File: src/rtl/multicycle_ctrl.sv
// Multicycle control FSM: sequences fetch/decode/execute/memory/writeback,
// holds the NZCV flag register and evaluates the instruction condition field.
module multicycle_ctrl #(
  parameter int unsigned FETCH_WAIT = 1
) (
  input  logic       clk,
  input  logic       rst,
  input  logic [3:0] cond,
  input  logic [1:0] op,
  input  logic       funct_i,
  input  logic [3:0] opcode,
  input  logic       funct_s,
  input  logic       funct_l,
  input  logic [3:0] rd,
  input  logic [3:0] alu_flags,
  input  logic       mem_ready,
  output logic       pc_en,
  output logic       pc_load,
  output logic       ir_we,
  output logic       we_RF,
  output logic       mem_re,
  output logic       mem_we,
  output logic       alu_src_b,
  output logic [2:0] alu_ctrl,
  output logic       result_src,
  output logic [3:0] flags,
  output logic       illegal,
  output logic [3:0] state
);

  typedef enum logic [3:0] {
    S_FETCH   = 4'd0,
    S_DECODE  = 4'd1,
    S_EXEC    = 4'd2,
    S_WB_ALU  = 4'd3,
    S_MEM_ADR = 4'd4,
    S_MEM_RD  = 4'd5,
    S_MEM_WR  = 4'd6,
    S_WB_MEM  = 4'd7,
    S_BRANCH  = 4'd8
  } state_t;

  localparam logic [2:0] ALU_AND = 3'b000;
  localparam logic [2:0] ALU_ORR = 3'b001;
  localparam logic [2:0] ALU_ADD = 3'b010;
  localparam logic [2:0] ALU_SUB = 3'b011;
  localparam logic [2:0] ALU_MOV = 3'b100;

  state_t     cur, nxt;
  logic [1:0] wcnt;
  logic       fetch_done;
  logic       cond_ok;
  logic       dp_ok;
  logic [2:0] dp_alu;
  logic       is_cmp;
  logic       fn, fz, fc, fv;

  assign state      = cur;
  assign fetch_done = (wcnt == 2'(FETCH_WAIT));
  assign is_cmp     = (opcode == 4'b1010);
  assign {fn, fz, fc, fv} = flags;

  always_comb begin
    cond_ok = 1'b0;
    case (cond)
      4'b0000: cond_ok = fz;
      4'b0001: cond_ok = !fz;
      4'b0010: cond_ok = fc;
      4'b0011: cond_ok = !fc;
      4'b0100: cond_ok = fn;
      4'b0101: cond_ok = !fn;
      4'b0110: cond_ok = fv;
      4'b0111: cond_ok = !fv;
      4'b1000: cond_ok = fc && !fz;
      4'b1001: cond_ok = !fc || fz;
      4'b1010: cond_ok = (fn == fv);
      4'b1011: cond_ok = (fn != fv);
      4'b1100: cond_ok = !fz && (fn == fv);
      4'b1101: cond_ok = fz || (fn != fv);
      default: cond_ok = 1'b1;
    endcase
  end

  always_comb begin
    dp_ok  = 1'b1;
    dp_alu = ALU_AND;
    case (opcode)
      4'b0000: dp_alu = ALU_AND;
      4'b1100: dp_alu = ALU_ORR;
      4'b0100: dp_alu = ALU_ADD;
      4'b0010: dp_alu = ALU_SUB;
      4'b1010: dp_alu = ALU_SUB;
      4'b1101: dp_alu = ALU_MOV;
      default: dp_ok  = 1'b0;
    endcase
  end

  always_ff @(posedge clk or negedge rst) begin
    if (!rst) begin
      cur   <= S_FETCH;
      wcnt  <= '0;
      flags <= '0;
    end else begin
      cur <= nxt;
      if (cur == S_FETCH && !fetch_done)
        wcnt <= wcnt + 2'd1;
      else
        wcnt <= '0;
      if (cur == S_EXEC && (funct_s || is_cmp))
        flags <= alu_flags;
    end
  end

  // ir_we/pc_en are gated by rst so a FETCH_WAIT=0 build stays quiet in reset.
  always_comb begin
    nxt        = cur;
    pc_en      = 1'b0;
    ir_we      = 1'b0;
    pc_load    = 1'b0;
    we_RF      = 1'b0;
    mem_re     = 1'b0;
    mem_we     = 1'b0;
    alu_src_b  = 1'b0;
    alu_ctrl   = ALU_AND;
    result_src = 1'b0;
    illegal    = 1'b0;
    case (cur)
      S_FETCH: begin
        if (fetch_done) begin
          ir_we = rst;
          pc_en = rst;
          nxt   = S_DECODE;
        end
      end
      S_DECODE: begin
        nxt = S_FETCH;
        if (cond == 4'b1111 || op == 2'b11)
          illegal = 1'b1;
        else if (op == 2'b00 && (!dp_ok || (rd == 4'd15 && !is_cmp)))
          illegal = 1'b1;
        else if (cond_ok) begin
          case (op)
            2'b00:   nxt = S_EXEC;
            2'b01:   nxt = S_MEM_ADR;
            default: nxt = S_BRANCH;
          endcase
        end
      end
      S_EXEC: begin
        alu_src_b = funct_i;
        alu_ctrl  = dp_alu;
        nxt       = is_cmp ? S_FETCH : S_WB_ALU;
      end
      S_WB_ALU: begin
        we_RF = 1'b1;
        nxt   = S_FETCH;
      end
      S_MEM_ADR: begin
        alu_src_b = 1'b1;
        alu_ctrl  = ALU_ADD;
        nxt       = funct_l ? S_MEM_RD : S_MEM_WR;
      end
      S_MEM_RD: begin
        mem_re = 1'b1;
        if (mem_ready) nxt = S_WB_MEM;
      end
      S_MEM_WR: begin
        mem_we = 1'b1;
        if (mem_ready) nxt = S_FETCH;
      end
      S_WB_MEM: begin
        we_RF      = 1'b1;
        result_src = 1'b1;
        nxt        = S_FETCH;
      end
      S_BRANCH: begin
        pc_load   = 1'b1;
        alu_src_b = 1'b1;
        alu_ctrl  = ALU_ADD;
        nxt       = S_FETCH;
      end
      default: nxt = S_FETCH;
    endcase
  end

endmodule

File: config.mk
export PLATFORM = ihp-sg13g2
export DESIGN_NAME = multicycle_ctrl
export DESIGN_NICKNAME = d
export VERILOG_FILES = /design/src/rtl/multicycle_ctrl.sv
export SDC_FILE = /design/constraint.sdc
export NUM_CORES = 1
export LEC_CHECK = 0
export ABC_AREA = 1
export BUFFER_PORTS_ARGS = -buffer_cell sg13g2_buf_2
export CAP_MARGIN = 15
export CORE_MARGIN = 25
export CORE_UTILIZATION = 25
export DETAILED_ROUTE_END_ITERATION = 10
export HOLD_SLACK_MARGIN = 0.06
export MAX_ROUTING_LAYER = Metal4
export PLACE_DENSITY_LB_ADDON = 0.05
export RECOVER_POWER = 50
export SYNTH_ARGS = -nofsm -noshare
export SYNTH_HDL_FRONTEND = slang
export SYNTH_SLANG_ARGS = --single-unit
File: constraint.sdc
create_clock -name clk -period 2.41 [get_ports clk]
set_input_delay 0.3615 -clock clk [delete_from_list [all_inputs] [get_ports clk]]
set_output_delay 0.3615 -clock clk [all_outputs]
set_load 0.005 [all_outputs]
==> results of run 1 <==
layer usage:
| metal | vias to the layer above | share of wire | global-route usage |
|---|---|---|---|
| Metal1 | 534 | - | - |
| Metal2 | 371 | 0.62 | 0.0914 |
| Metal3 | 4 | 0.38 | 0.0491 |
| Metal4 | 0 | 0.0018 | 0 |
| Metal5 | - | 0 | - |
flip-flops by register name, indices dropped and copies added (netlist names):
register  flops
wcnt          2
flags         4
state         4
power groups by stage:
stage                     Combinational, W  Sequential (W)  Clock [W]
after detailed placement          0.000366        0.000360          0
final                             0.000349        0.000355  0.0000799
after global placement            0.000366        0.000359          0
after CTS                         0.000368        0.000357  0.0000822
after global routing              0.000403        0.000364  0.0000909
after floorplan                   0.000221        0.000351          0
final timing paths:
| check | from | endpoint | cells after the start |
|---|---|---|---|
| worst min register to register | wcnt[0] | wcnt[0] | 1 |
| worst max register to register | state[1] | state[2] | 9 |
| worst min-delay path | wcnt[0] | wcnt[0] | 1 |
| worst max-delay path | state[0] | alu_ctrl[1] | 7 |
| max in group asynchronous | rst | state[2] | 2 |
| min in group asynchronous | rst | wcnt[0] | 1 |
placed cells by master, fill, tap and decap left out, types with 2 or more instances in the layout:
| cell | count |
|---|---|
| dfrbpq_1 | 10 |
| nor2_1 | 21 |
| nor3_1 | 4 |
| buf_4 | 3 |
| nor2b_2 | 2 |
| o21ai_1 | 5 |
| buf_1 | 10 |
| inv_2 | 3 |
| buf_2 | 34 |
| nor2b_1 | 3 |
| a21oi_1 | 15 |
| nand3_1 | 15 |
| nand2_1 | 22 |
| nor2_2 | 2 |
| nand4_1 | 2 |
| inv_1 | 21 |
| nand2b_1 | 2 |
area by class of cell:
cell class	instances	area share
multi-input combinational	99	0.448
sequential	10	0.255
timing repair buffer	44	0.198
inverter	25	0.0764
clock buffer	3	0.0226
cell families after synthesis:
logic type,synth area share
AND/OR/NAND/NOR,0.423
buffers and inverters,0.102
AO/OA/AOI/OAI,0.128
flip-flops,0.325
XOR/XNOR,0.00964
multiplexers,0.0120
metrics by stage:
step                cells  hold WS [ns]
finish                181         0.287
floorplan             135         0.258
global route          181         0.307
CTS                   181         0.290
detailed placement    178         0.278
global placement      178         0.273
critical path: stages (launching register included):
cell	delay [ns]
dfrbpq_1	0.22
inv_4	0.05
nand2_1	0.08
nor2_1	0.13
inv_1	0.11
a21oi_1	0.08
nand2b_1	0.08
buf_2	0.08
==> results.json, run 1 <==
{
  "status": "completed",
  "cts_buffers": 3,
  "cap_violations": 0,
  "seq_power_share": 0.453,
  "io_buffers": 43,
  "first_pass_iters": 3,
  "synthCells": 135,
  "ys.warnings.count": 1,
  "layout-drive-gt1-share": 0.254,
  "cts_hold_buf": 0,
  "crit_type": "register to primary output",
  "syn_area_per_cell_um2": 11.2,
  "metal3WireLength_um": 1490,
  "n_antenna_cell": 0,
  "seq_area_frac_synth": 0.325,
  "peakVddDrop_v": 0.00494,
  "critPathLaunchType": "register",
  "tns_ns": 0,
  "htreeDepth": 1,
  "synth.net_count": 159,
  "pre_cts_ws_ns": 1.04,
  "swShare": 0.353,
  "areaGrowthSynthToFinish_pct": 27.7,
  "clk_latency_ns": 0.17,
  "critPathMaxFanout": 5,
  "yosysTopAreaCellShare": 0.325,
  "wire_per_inst_um": 21.7,
  "synthTopCellsByArea": "dfrbpq_1, nand2_1, nor2_1",
  "cts_buffer_depth": 2,
  "initialDrtViolationCount": 26,
  "vias_per_cell": 5.02,
  "antenna_found_initial": 0,
  "drc_errors": 0,
  "place_area_um2": 1900,
  "grt_pass1_wl_um": 6090,
  "r2r_slack_ns": 1.35,
  "grt.total_usage": 0.0470,
  "cts_tree": "done",
  "wl_metal4_um": 7,
  "powerDensity_nw_per_um2": 407,
  "synth_top_cell_by_area": "dfrbpq_1",
  "setup_viol": 0,
  "multi_input_area_um2": 862,
  "clk_pin_slew_ns": 0.04,
  "period_needed_ns": 1.37,
  "yosysMostFrequentCell": "nand2_1",
  "hold_path.class": "register to register",
  "num_rows": 20,
  "cp-end-kind": "primary output",
  "tightestPinTransition_ns": 0.372,
  "slew_viol_final": 0,
  "die_w_um": 128,
  "crit_arrival_ns": 1.00,
  "synth_area_um2": 1510,
  "cts-root-buf": "buf_4",
  "max_slew_margin": 0.852,
  "start_util": 0.259,
  "synth_flop_cell": "dfrbpq_1",
  "regArea_um2": 490,
  "fin_crit_sh": 0.567,
  "nets": 207,
  "grt_pass1_vias": 965,
  "dp_hpwl_um": 3550,
  "fin_skew_ns": 0.00343,
  "n_fill_cell": 427,
  "worstPathRequired_ns": 2.05,
  "vias": 909,
  "core_area_um2": 5810,
  "leakagePower_nw": 245,
  "ys_ff_latch": 10,
  "utilization": 0.331,
  "grt-ovfl-total": 0,
  "taps": 0,
  "pwr-share-clk": 0.102,
  "total_power_w": 0.000784,
  "ctsResizeCount": 0,
  "final_hold_viol_count": 0,
  "ios": 44,
  "die_area_um2": 16300,
  "wirelength_um": 3940,
  "yosys-top-cells-count": "nand2_1, inv_1, nor2_1",
  "dieHeight_um": 128,
  "fmax_mhz": 732,
  "wl_metal2_um": 2440,
  "yosysUniqueCellTypes": 22,
  "rsz0062_at_grt": "false",
  "cts_setup_buffers": 0,
  "cts_sinks": 10,
  "layout_setup_ws_ns": 1.04,
  "final_area_um2": 1920,
  "combPwrFrac": 0.445,
  "p_sw_w": 0.000277,
  "p_int_w": 0.000507,
  "ant_nets": 0,
  "drv_fanout": 0,
  "grt_max_degree": 8,
  "gpl.final_weighted_congestion": 0.630
}
No activity file was read; power rests on OpenSTA's default activity.
==> run 2, diff against run 1 <==
clock period = 1.15 ns   (was 2.41 ns; I/O delays follow)
==> run 2 against run 1 <==
Net effect: global-route usage up 0.22 points; utilization increased by 1.3 points; die area is the same; clock power is 110% higher; via count rose by 4.1%; register-to-register slack worse by 1.2 ns; critical path depth did not move; sequential share of layout area down 0.45 points; worst setup slack worse by 0.97 ns.
==> results.json, run 2 (synthesis gave the netlist of run 1 again) <==
{
  "grt-ovfl-total": 0,
  "fin_skew_ns": 0.00134,
  "cp_slowest_cell": "dfrbpq_2",
  "final_common_cell": "buf_2",
  "tns_ns": 0,
  "tightestPinTransition_ns": 0.341,
  "drc_errors": 0,
  "grt_max_degree": 7,
  "status": "completed",
  "layout-drive-gt1-share": 0.357,
  "wire_per_inst_um": 21.9,
  "die_area_um2": 16300,
  "critPathLaunchType": "register",
  "grt.total_usage": 0.0492,
  "start_util": 0.259,
  "grt_pass1_vias": 1025,
  "cts_buffer_depth": 2,
  "cts_tree": "done",
  "first_pass_iters": 4,
  "crit_type": "register to primary output",
  "cts-root-buf": "buf_4",
  "core_area_um2": 5810,
  "dieHeight_um": 128,
  "num_rows": 20,
  "max_slew_margin": 0.864,
  "cts_sinks": 10,
  "wirelength_um": 4050,
  "initialDrtViolationCount": 48,
  "total_power_w": 0.00173,
  "drv_fanout": 0,
  "taps": 0,
  "hold_path.class": "input pin to register",
  "htreeDepth": 1,
  "rsz0062_at_grt": "false",
  "die_w_um": 128,
  "clk_pin_slew_ns": 0.04,
  "crit_path_cell_trace": "inv_4 -> nand2_1 -> nor2_2 -> inv_2 -> a21oi_1 -> nand2b_1 -> buf_2",
  "critPathMaxFanout": 5,
  "areaGrowthSynthToFinish_pct": 32.9,
  "cp-end-kind": "primary output",
  "setup_viol": 0,
  "fmax_mhz": 928,
  "period_needed_ns": 1.08,
  "r2r_slack_ns": 0.11,
  "cap_violations": 0,
  "clk_latency_ns": 0.17,
  "powerDensity_nw_per_um2": 863,
  "antenna_found_initial": 0,
  "slowest_delay_ns": 0.21,
  "grt_pass1_wl_um": 6370,
  "fin_crit_sh": 0.937,
  "vias": 946,
  "fin_cells": 185,
  "ant_nets": 0,
  "vias_per_cell": 5.11,
  "n_antenna_cell": 0,
  "final_cell_mix": "buf_2, nand2_1, inv_1, nor2_1",
  "peakVddDrop_v": 0.00473,
  "slew_viol_final": 0,
  "worstPathRequired_ns": 0.98,
  "crit_arrival_ns": 0.90,
  "nets": 211,
  "final_hold_viol_count": 0,
  "dp_hpwl_um": 3580,
  "cts_hold_buf": 0,
  "leakagePower_nw": 241,
  "cts_buffers": 3,
  "gpl.final_weighted_congestion": 0.634,
  "io_buffers": 43,
  "placed_cells": 180,
  "ios": 44,
  "n_fill_cell": 420
}
## run 2: cell count changes in the layout (fill, tap and decap cells not counted)
cell	delta
inv_1	-3
buf_1	-2
nor2_1	-4
nor2_2	+4
nor3_1	-1
inv_2	+3
dfrbpq_1	-6
buf_2	+6
dfrbpq_2	+6
nor3_2	+1
## run 2: what timing repair did
| action | CTS | global route |
|---|---|---|
| endpoints found under the setup margin | 3 | 8 |
| cloned | 0 | 0 |
| resized for setup | 3 | 11 |
| setup buffers | 0 | 2 |
| pin swaps | 0 | 1 |
## run 2: worst max-delay path: cells and delay by family (launching register included)
kind / cells / cell delay (ns)
AOI/OAI and AO/OA: 1 / 0.07
and+or+nand+nor: 3 / 0.28
buffers and inverters: 3 / 0.17
DFF: 1 / 0.21
## run 2: where the power goes
group / switching (W) / internal, W
logic: 0.000436 / 0.000351
clock network: 0.0000740 / 0.0000956
registers: 0.000101 / 0.000670
total: 0.000611 / 0.00112
## run 2: final cells by class
cell class	count	area, um2	share of cell area
flip-flops and latches	10	501	0.250
multi-input cells	99	884	0.442
clock buffers	3	43.5	0.0218
repair buffers	48	421	0.210
inverters	25	152	0.0762
## run 2: stage by stage
| stage | worst slack [ns] | util | cell area [um2] | hold WS (ns) |
|---|---|---|---|---|
| after floorplan | 0.247 | - | 1510 | 0.258 |
| after global placement | 0.0953 | 0.329 | 1910 | 0.273 |
| after detailed placement | 0.0952 | 0.329 | 1910 | 0.284 |
| after CTS | 0.0334 | 0.338 | 1960 | 0.178 |
| after global routing | 0.00888 | 0.345 | 2000 | 0.181 |
| final | 0.0725 | 0.345 | 2000 | 0.181 |
## run 2: metal layers
| layer | track usage | vias up | wire (um) |
|---|---|---|---|
| Metal1 | - | 541 | - |
| Metal2 | 0.0931 | 393 | 2430 |
| Metal3 | 0.0534 | 12 | 1580 |
| Metal4 | 0 | 0 | 40 |
| Metal5 | - | - | 0 |
## run 2: final timing paths
check	cells after the start	start	to
max	7	state[0]	alu_ctrl[1]
min	3	alu_flags[1]	flags[1]
max reg2reg	7	state[2]	state[3]
min reg2reg	1	wcnt[0]	wcnt[0]
max in group asynchronous	2	rst	flags[1]
min in group asynchronous	1	rst	state[0]
==> run 3, diff against run 2 <==
BUFFER_PORTS_ARGS = -buffer_cell sg13g2_buf_4   (was -buffer_cell sg13g2_buf_2)
PLACE_DENSITY_LB_ADDON = default   (was 0.05)
==> run 3 against run 2 <==
Net effect: clock skew up 0.00061 ns; design area up 11%; first-iteration DRC count down 4.2%; register-to-register slack about the same; critical path depth unchanged; sequential share of layout area down 2.7 points; die area unchanged; routed wire length down 3.1%; fmax up 1.5%.
==> results.json, run 3 (synthesis gave the netlist of run 1 again) <==
{
  "drc_errors": 0,
  "ios": 44,
  "clk_latency_ns": 0.16,
  "critPathBufInv": 3,
  "antenna_found_initial": 0,
  "period_needed_ns": 1.06,
  "crit_type": "register to primary output",
  "initialDrtViolationCount": 46,
  "io_buffers": 43,
  "num_rows": 20,
  "core_area_um2": 5810,
  "critPathLaunchType": "register",
  "clk_pin_slew_ns": 0.04,
  "pwr-share-clk": 0.091,
  "utilization": 0.383,
  "cp_slowest_cell": "dfrbpq_2",
  "fin_skew_ns": 0.00195,
  "total_power_w": 0.00182,
  "cts_tree": "done",
  "swShare": 0.335,
  "hold_path.class": "input pin to register",
  "regArea_um2": 497,
  "final_hold_viol_count": 0,
  "n_fill_cell": 396,
  "leakagePower_nw": 235,
  "n_antenna_cell": 0,
  "cpMostUsedCell": "nor2_2",
  "dp_hpwl_um": 3500,
  "setup_viol": 0,
  "grt_max_degree": 8,
  "grt-ovfl-total": 0,
  "taps": 0,
  "tightestPinTransition_ns": 0.329,
  "areaGrowthSynthToFinish_pct": 47.7,
  "ant_nets": 0,
  "max_slew_margin": 0.869,
  "cts_buffers": 3,
  "worstPathRequired_ns": 0.98,
  "vias": 950,
  "powerDensity_nw_per_um2": 820,
  "peakVddDrop_v": 0.00405,
  "wire_per_inst_um": 21.3,
  "die_w_um": 128,
  "status": "completed",
  "crit_path_cell_trace": "nor2_2 -> inv_1 -> nor2_2 -> inv_2 -> a21oi_1 -> nand2b_1 -> buf_4",
  "wirelength_um": 3930,
  "final_common_cell": "buf_4",
  "die_area_um2": 16300,
  "cts_buffer_depth": 2,
  "place_area_um2": 2130,
  "htreeDepth": 1,
  "grt.total_usage": 0.0466,
  "dieHeight_um": 128,
  "final_cell_mix": "buf_4, nand2_1, inv_1, nor2_1",
  "fmax_mhz": 942,
  "seq_power_share": 0.420,
  "critPathMaxFanout": 5,
  "p_sw_w": 0.000611,
  "tns_ns": 0,
  "layout-drive-gt1-share": 0.353,
  "nets": 210,
  "crit_arrival_ns": 0.89,
  "gpl.final_weighted_congestion": 0.682,
  "grt_pass1_vias": 989,
  "vias_per_cell": 5.16,
  "multi_input_area_um2": 887,
  "cpLargestDelayFamily": "simple AND/OR/NAND/NOR gates",
  "fin_crit_sh": 0.923,
  "first_pass_iters": 4,
  "p_int_w": 0.00121,
  "cts-root-buf": "buf_4",
  "slowest_delay_ns": 0.21,
  "grt_pass1_wl_um": 6010,
  "slew_viol_final": 0,
  "start_util": 0.259,
  "drv_fanout": 0,
  "combPwrFrac": 0.489,
  "final_area_um2": 2220,
  "cts_sinks": 10,
  "cp-end-kind": "primary output",
  "cap_violations": 0
}
[run 3: cell count changes in the layout (fill, tap and decap cells not counted), sizes merged]
cell and delta:
buf -2, dlygate4sd2 +1
[run 3: repair_timing]
item,4_1_cts,5_1_grt
resized for setup,4,8
setup endpoints to repair,3,5
setup buffers,0,3
pin swaps,0,2
hold buffers,0,0
[run 3: power by group through the flow]
stage / clock network (W) / logic (W) / registers (W)
3_5_place_dp: 0 / 0.000864 / 0.000760
2_1_floorplan: 0 / 0.000464 / 0.000735
3_3_place_gp: 0 / 0.000859 / 0.000762
4_1_cts: 0.000171 / 0.000876 / 0.000762
5_1_grt: 0.000183 / 0.000997 / 0.000789
6_report: 0.000165 / 0.000892 / 0.000766
[run 3: path summary, 6_finish.rpt]
kind	from	to	slack [ns]	cells past startpoint
setup / recovery	state[3]	alu_ctrl[1]	0.09	7
hold / removal	op[1]	state[3]	0.17	2
setup reg to reg	state[2]	state[2]	0.11	8
hold reg to reg	wcnt[0]	wcnt[0]	0.29	1
max in group asynchronous	rst	state[1]	0.62	2
min in group asynchronous	rst	flags[1]	0.29	1
[run 3: through the flow]
stage / hold slack (ns) / setup WS, ns / instances
5_1_grt: 0.160 / -0.00436 / 184
3_5_place_dp: 0.279 / 0.0931 / 178
6_report: 0.167 / 0.0886 / 184
3_3_place_gp: 0.276 / 0.0992 / 178
4_1_cts: 0.164 / 0.0243 / 181
2_1_floorplan: 0.258 / 0.247 / 135
[run 3: layout make-up]
cell class / count / share of cell area
timing repair buffer: 47 / 0.290
multi-input combinational: 99 / 0.399
clock buffer: 3 / 0.0196
sequential: 10 / 0.223
inverter: 25 / 0.0677
[run 3: routing by layer]
| layer | wire length (um) | share of wire | track usage |
|---|---|---|---|
| Metal5 | 0 | 0 | - |
| Metal4 | 0 | 0 | 0 |
| Metal3 | 2060 | 0.53 | 0.0594 |
| Metal2 | 1860 | 0.47 | 0.0765 |
